$ cat src/rtl/regfile_mp.sv
// Multi-read-port integer register file with byte-strobed writeback and a
// per-register busy scoreboard used by decode for RAW hazard detection.
module regfile_mp #(
    parameter int XLEN     = 32,
    parameter int NREG     = 32,
    parameter int AW       = $clog2(NREG),
    parameter int NRD      = 2,
    parameter int ZERO_REG = 1
) (
    input  logic                  clk,
    input  logic                  rst,
    input  logic [NRD*AW-1:0]     rs_addr,
    output logic [NRD*XLEN-1:0]   rs_dout,
    output logic [NRD-1:0]        rs_busy,
    input  logic                  we,
    input  logic [XLEN/8-1:0]     wstrb,
    input  logic [AW-1:0]         rd_addr,
    input  logic [XLEN-1:0]       rd_din,
    input  logic                  iss_valid,
    input  logic [AW-1:0]         iss_rd,
    output logic                  any_busy
);

    localparam int  NBYTE = XLEN / 8;
    localparam bit  ZR    = (ZERO_REG != 0);

    logic [XLEN-1:0]   mem_q [NREG];
    logic [XLEN-1:0]   mem_d [NREG];
    logic [NREG-1:0]   busy_q;
    logic [NREG-1:0]   busy_d;
    logic [NRD*AW-1:0] rs_addr_q;

    logic wr_ok_s;
    logic iss_ok_s;

    // Qualify writeback and issue; a hardwired x0 never accepts either.
    always_comb begin
        wr_ok_s  = we & ~(ZR & (rd_addr == {AW{1'b0}}));
        iss_ok_s = iss_valid & ~(ZR & (iss_rd == {AW{1'b0}}));
    end

    // Next-state for the array and scoreboard; an issue overrides a writeback
    // clear on the same register because a newer producer now owns it.
    always_comb begin
        mem_d  = mem_q;
        busy_d = busy_q;
        for (int r = 0; r < NREG; r++) begin
            if (iss_ok_s && (iss_rd == AW'(r))) begin
                busy_d[r] = 1'b1;
            end else if (wr_ok_s && (rd_addr == AW'(r))) begin
                busy_d[r] = 1'b0;
            end else begin
                busy_d[r] = busy_q[r];
            end
        end
        for (int b = 0; b < NBYTE; b++) begin
            if (wr_ok_s && wstrb[b]) begin
                mem_d[rd_addr][b*8 +: 8] = rd_din[b*8 +: 8];
            end else begin
                mem_d[rd_addr][b*8 +: 8] = mem_q[rd_addr][b*8 +: 8];
            end
        end
    end

    // Array, scoreboard and read-address registers.
    always_ff @(posedge clk or posedge rst) begin
        if (rst) begin
            for (int r = 0; r < NREG; r++) begin
                mem_q[r] <= {XLEN{1'b0}};
            end
            busy_q    <= {NREG{1'b0}};
            rs_addr_q <= {(NRD*AW){1'b0}};
        end else begin
            mem_q     <= mem_d;
            busy_q    <= busy_d;
            rs_addr_q <= rs_addr;
        end
    end

    // Asynchronous array read from the registered addresses gives one cycle of
    // latency and makes same-edge writes visible without a bypass.
    always_comb begin
        rs_dout = {(NRD*XLEN){1'b0}};
        rs_busy = {NRD{1'b0}};
        for (int i = 0; i < NRD; i++) begin
            rs_dout[i*XLEN +: XLEN] = mem_q[rs_addr_q[i*AW +: AW]];
            rs_busy[i]              = busy_q[rs_addr_q[i*AW +: AW]];
        end
    end

    // Drain check for the pipeline.
    always_comb begin
        any_busy = |busy_q;
    end

endmodule

$ cat config.mk
export PLATFORM = asap7
export DESIGN_NAME = regfile_mp
export DESIGN_NICKNAME = d
export VERILOG_FILES = /design/src/rtl/regfile_mp.sv
export SDC_FILE = /design/constraint.sdc
export NUM_CORES = 2
export LEC_CHECK = 0
export BUFFER_PORTS_ARGS = -buffer_cell BUFx2_ASAP7_75t_R
export CAP_MARGIN = 30
export CORE_MARGIN = 1
export CORE_UTILIZATION = 30
export CORNER = TC
export CTS_BUF_LIST = BUFx8_ASAP7_75t_R BUFx16f_ASAP7_75t_R
export DETAILED_ROUTE_END_ITERATION = 12
export SKIP_LAST_GASP = 1
export SYNTH_ARGS = -nofsm -noshare
export SYNTH_HDL_FRONTEND = slang
export SYNTH_SLANG_ARGS = --single-unit
$ cat constraint.sdc
# times in ps, capacitances in fF
create_clock -name clk -period 9150 [get_ports clk]
set_input_delay 1372.5 -clock clk [delete_from_list [all_inputs] [get_ports clk]]
set_output_delay 1372.5 -clock clk [all_outputs]
set_load 2 [all_outputs]
==> impl_metrics.prom <==
# TYPE chip_impl_metric gauge
chip_impl_metric{name="cts.path.max_buffers",unit=""} 3
chip_impl_metric{name="die_h",unit="microns"} 66.3
chip_impl_metric{name="final_critical_path_setup_slack",unit="ps"} 6844
chip_impl_metric{name="dp_hpwl",unit="mm"} 26.3
chip_impl_metric{name="achievable-frequency",unit="GHz"} 0.434
chip_impl_metric{name="cts_sinks",unit=""} 1065
chip_impl_metric{name="route.final.wire_length",unit="mm"} 45.7
chip_impl_metric{name="drv_slew",unit=""} 164
chip_impl_metric{name="post_synth_instance_area",unit="sq um"} 1240
chip_impl_metric{name="yosysWarningCount",unit=""} 1
chip_impl_info{name="most-common-layout-cells",value="1,536 x NAND2x1_ASAP7_75t_R, 1,478 x OA211x2_ASAP7_75t_R, 1,363 x AO21x1_ASAP7_75t_R"} 1
chip_impl_metric{name="remaining_drc_errors",unit=""} 0
chip_impl_info{name="synth_top_flop_cell",value="DFFASRHQNx1_ASAP7_75t_R"} 1
chip_impl_metric{name="ys_seq_elements",unit=""} 1065
chip_impl_info{name="r2r_start",value="mem_q[161]"} 1
chip_impl_info{name="violations_in_the_final_reports",value="slew limit"} 1
chip_impl_metric{name="max_slew_margin_vs_limit",unit="%"} -29.8
chip_impl_metric{name="timing.clock.skew",unit="ps"} 16.5
chip_impl_info{name="min_path_type",value="flip-flop to flip-flop"} 1
chip_impl_metric{name="drt-pass1-iter-count",unit=""} 5
chip_impl_metric{name="leakage",unit="nW"} 871
chip_impl_metric{name="placement_setup_slack",unit="ps"} 7014
chip_impl_metric{name="m4_wirelength",unit="mm"} 8.09
chip_impl_metric{name="htree_num_levels",unit=""} 2
chip_impl_metric{name="worst_r2r_path_depth",unit=""} 6
chip_impl_metric{name="core.rowCount",unit=""} 237
chip_impl_metric{name="post-cts-setup-buffers",unit=""} 0
chip_impl_metric{name="initial_utilization",unit="%"} 30.1
chip_impl_info{name="setup.worst_path.class",value="flip-flop to output pin"} 1
chip_impl_metric{name="drt-wirelength-per-cell",unit="microns"} 4.04
chip_impl_metric{name="route.m3.wl",unit="mm"} 21.1
chip_impl_info{name="hp-start",value="mem_q[999]"} 1
chip_impl_metric{name="cts_hold_buf",unit=""} 0
chip_impl_metric{name="pwr_density_cell",unit="nW/um^2"} 422
chip_impl_metric{name="grt_pass1_vias",unit=""} 83900
chip_impl_metric{name="cp_max_fo",unit=""} 139
chip_impl_metric{name="antenna_cells_inserted",unit=""} 0
chip_impl_metric{name="worst-endpoint-arrival",unit="ps"} 933
chip_impl_metric{name="routed_via_density",unit=""} 9.43
chip_impl_metric{name="min_period_over_period",unit="%"} 25.2
chip_impl_metric{name="die-area",unit="sq um"} 4390
chip_impl_info{name="mostFrequentLayoutCell",value="NAND2x1_ASAP7_75t_R"} 1
chip_impl_metric{name="rrSetupSlack",unit="ps"} 8766
chip_impl_metric{name="cts.clk_slew.worst_paths",unit="ps"} 18
chip_impl_metric{name="detail-route-antenna-nets",unit=""} 0
chip_impl_info{name="tritoncts",value="built"} 1
chip_impl_metric{name="io_buffers",unit=""} 126
chip_impl_metric{name="post_cts_resize_count",unit=""} 0
chip_impl_info{name="clock_tree.root_cell",value="BUFx16f_ASAP7_75t_R"} 1
chip_impl_metric{name="layout-drive-gt1-share",unit="%"} 31.4
chip_impl_metric{name="wire_length_the_detailed_router_placed_on_m2",unit="mm"} 15.4
chip_impl_metric{name="syn-mean-instance-area",unit="sq um"} 0.122
chip_impl_metric{name="netlist-cell-type-count",unit=""} 38
chip_impl_metric{name="area.growth.synth_to_final",unit="%"} 3.44
chip_impl_metric{name="dr_total_vias",unit=""} 107000
chip_impl_info{name="hold_end",value="mem_q[999]"} 1
chip_impl_metric{name="detail_route.iter0.violations",unit=""} 3337
chip_impl_metric{name="power.ir.vdd_worst",unit="mV"} 0.238
chip_impl_metric{name="design.final.nets",unit=""} 10600
chip_impl_metric{name="pin_count_of_the_biggest_net_entering_global_routing",unit=""} 140
chip_impl_metric{name="design.core.area",unit="sq um"} 4110
chip_impl_metric{name="final_hold_viols",unit=""} 0
chip_impl_metric{name="tritoncts.num_buffers",unit=""} 61
chip_impl_info{name="setup_repair_after_global_routing_missed_its_margin",value="no"} 1
chip_impl_metric{name="total_power",unit="W"} 0.000541
chip_impl_metric{name="required_arrival_time_at_the_worst_endpoint",unit="ps"} 7778
chip_impl_metric{name="timing.final.setup_violations",unit=""} 0
chip_impl_metric{name="pin_count",unit=""} 127
chip_impl_info{name="outcome",value="complete, but fails checks"} 1
chip_impl_info{name="r2r-end",value="mem_q[449]"} 1
chip_impl_metric{name="worst-slew-pin-transition",unit="ps"} 415
chip_impl_metric{name="die_w",unit="microns"} 66.3
chip_impl_metric{name="synth_async_sr_flop_share",unit="%"} 100
chip_impl_metric{name="synth.yosys.seq_area_share",unit="%"} 32.6
chip_impl_metric{name="hold_path_depth",unit=""} 1
chip_impl_metric{name="clk_latency_worst_skew_pair",unit="ps"} 106
chip_impl_metric{name="grt_first_pass_wirelength",unit="mm"} 61.4
chip_impl_metric{name="maxCapViolations",unit=""} 0
chip_impl_metric{name="gr-total-overflow",unit=""} 0
chip_impl_info{name="worst_setup_path_end_kind",value="output pin"} 1
chip_impl_info{name="critical_path.startpoint_type",value="flip-flop"} 1
chip_impl_metric{name="finalWeightedCongestion",unit=""} 0.599
chip_impl_metric{name="grt_use_total",unit="%"} 11.8
chip_impl_metric{name="time_the_final_worst_path_needs_with_i_o_delays_and_setup",unit="ps"} 2306
chip_impl_metric{name="synthCells",unit=""} 10200
chip_impl_metric{name="finalSetupTns",unit="ps"} 0
==> area by class of cell <==
class,instances,area [sq um]
Multi-Input combinational cell,7144,714
Sequential cell,1065,404
Timing Repair Buffer,338,32.9
Inverter,884,39.1
Tap cell,713,20.8
Tie cell,1065,46.6
Clock inverter,36,2.61
Clock buffer,70,21.1
Fill cell,19700,2830
==> metrics by stage <==
| stage | utilization (%) | area (sq um) | instances | hold WS [ps] |
|---|---|---|---|---|
| after detailed placement | 30.5 | 1250 | 11200 | 54.5 |
| after global routing | 31.2 | 1280 | 11300 | 56.0 |
| after CTS | 31.1 | 1280 | 11300 | 54.0 |
| after floorplan | - | 1290 | 11200 | 52.4 |
| after global placement | 30.5 | 1250 | 11200 | 54.0 |
| final | 31.2 | 1280 | 11300 | 54.6 |
==> state kept, by name, indices dropped and copies added (netlist names) <==
register,cells
rs_addr_q,10
mem_q,1024
busy_q,31
==> layer usage <==
metal  GRT usage (%)  part of all wire (%)
M7                 0                     0
M6            0.0639                  0.12
M5              1.70                   2.2
M4              4.87                    18
M3              23.1                    46
M2              28.2                    34
==> worst max-delay path, cell delays in order, from the launching register on <==
cell and delay [ps]:
DFFASRHQNx1_ASAP7_75t_R 125, BUFx10_ASAP7_75t_R 77, BUFx6f_ASAP7_75t_R 86, BUFx3_ASAP7_75t_R 94
BUFx3_ASAP7_75t_R 96, NAND2x1_ASAP7_75t_R 17, OA211x2_ASAP7_75t_R 42, OR3x1_ASAP7_75t_R 30
OA211x2_ASAP7_75t_R 36, OR3x1_ASAP7_75t_R 36, OA21x2_ASAP7_75t_R 26, BUFx2_ASAP7_75t_R 26
==> logic make-up (layout without fill, tap and decap cells) <==
logic type / Yosys count / in the layout / share of synthesized area (%)
buffers and inverters: 1947 / 1328 / 9.72
other: 1 / 1065 / 0.00353
DFF: 1065 / 1065 / 32.6
AOI/OAI and AO/OA: 4100 / 4100 / 35.9
and+or+nand+nor: 3044 / 3044 / 21.8
==> worst max-delay path by stage <==
stage | startpoint | to | slack, ps | depth (start not counted)
global placement | rs_addr_q[1] | rs_dout[23] | 7005 | 11
detailed placement | rs_addr_q[1] | rs_dout[23] | 7014 | 11
global route | rs_addr_q[1] | rs_dout[23] | 6829 | 11
finish | rs_addr_q[1] | rs_dout[23] | 6844 | 11
CTS | rs_addr_q[1] | rs_dout[23] | 6887 | 11
floorplan | rst | busy_q[10] | 4784 | 1
==> synth_stat cells (2+ instances only) <==
| master | n | area (sq um) |
|---|---|---|
| DFFASRHQNx1_ASAP7_75t_R | 1065 | 404 |
| NOR2x1_ASAP7_75t_R | 384 | 33.6 |
| AND5x2_ASAP7_75t_R | 8 | 2.33 |
| AND2x2_ASAP7_75t_R | 530 | 46.4 |
| OA21x2_ASAP7_75t_R | 673 | 68.7 |
| OR4x1_ASAP7_75t_R | 41 | 4.18 |
| AND4x1_ASAP7_75t_R | 7 | 0.714 |
| NAND2x1_ASAP7_75t_R | 1536 | 134 |
| AO21x1_ASAP7_75t_R | 1363 | 119 |
| AOI21x1_ASAP7_75t_R | 197 | 23.0 |
| BUFx6f_ASAP7_75t_R | 19 | 2.77 |
| INVx1_ASAP7_75t_R | 883 | 38.6 |
| BUFx4f_ASAP7_75t_R | 20 | 2.33 |
| AO31x2_ASAP7_75t_R | 31 | 7.23 |
| AND3x1_ASAP7_75t_R | 23 | 2.01 |
| OA211x2_ASAP7_75t_R | 1478 | 172 |
| OR2x2_ASAP7_75t_R | 80 | 7.00 |
| AND5x1_ASAP7_75t_R | 11 | 1.28 |
| BUFx2_ASAP7_75t_R | 919 | 67.0 |
| NAND2x2_ASAP7_75t_R | 8 | 1.17 |
| OA31x2_ASAP7_75t_R | 62 | 13.6 |
| BUFx12f_ASAP7_75t_R | 2 | 0.525 |
| AOI211x1_ASAP7_75t_R | 5 | 0.875 |
| OR3x1_ASAP7_75t_R | 414 | 36.2 |
| OAI22x1_ASAP7_75t_R | 156 | 22.7 |
| AO221x1_ASAP7_75t_R | 29 | 4.23 |
| OA22x2_ASAP7_75t_R | 6 | 0.875 |
| BUFx3_ASAP7_75t_R | 101 | 8.84 |
| OAI21x1_ASAP7_75t_R | 97 | 11.3 |
==> report_power, final <==
part	internal [W]	leakage, nW	switching [W]	total [W]
clock network	0.0000503	35.7	0.0000546	0.000105
registers	0.000169	188	0.0000397	0.000209
logic	0.000121	648	0.000105	0.000227
Power figures use the tool's default switching activity.
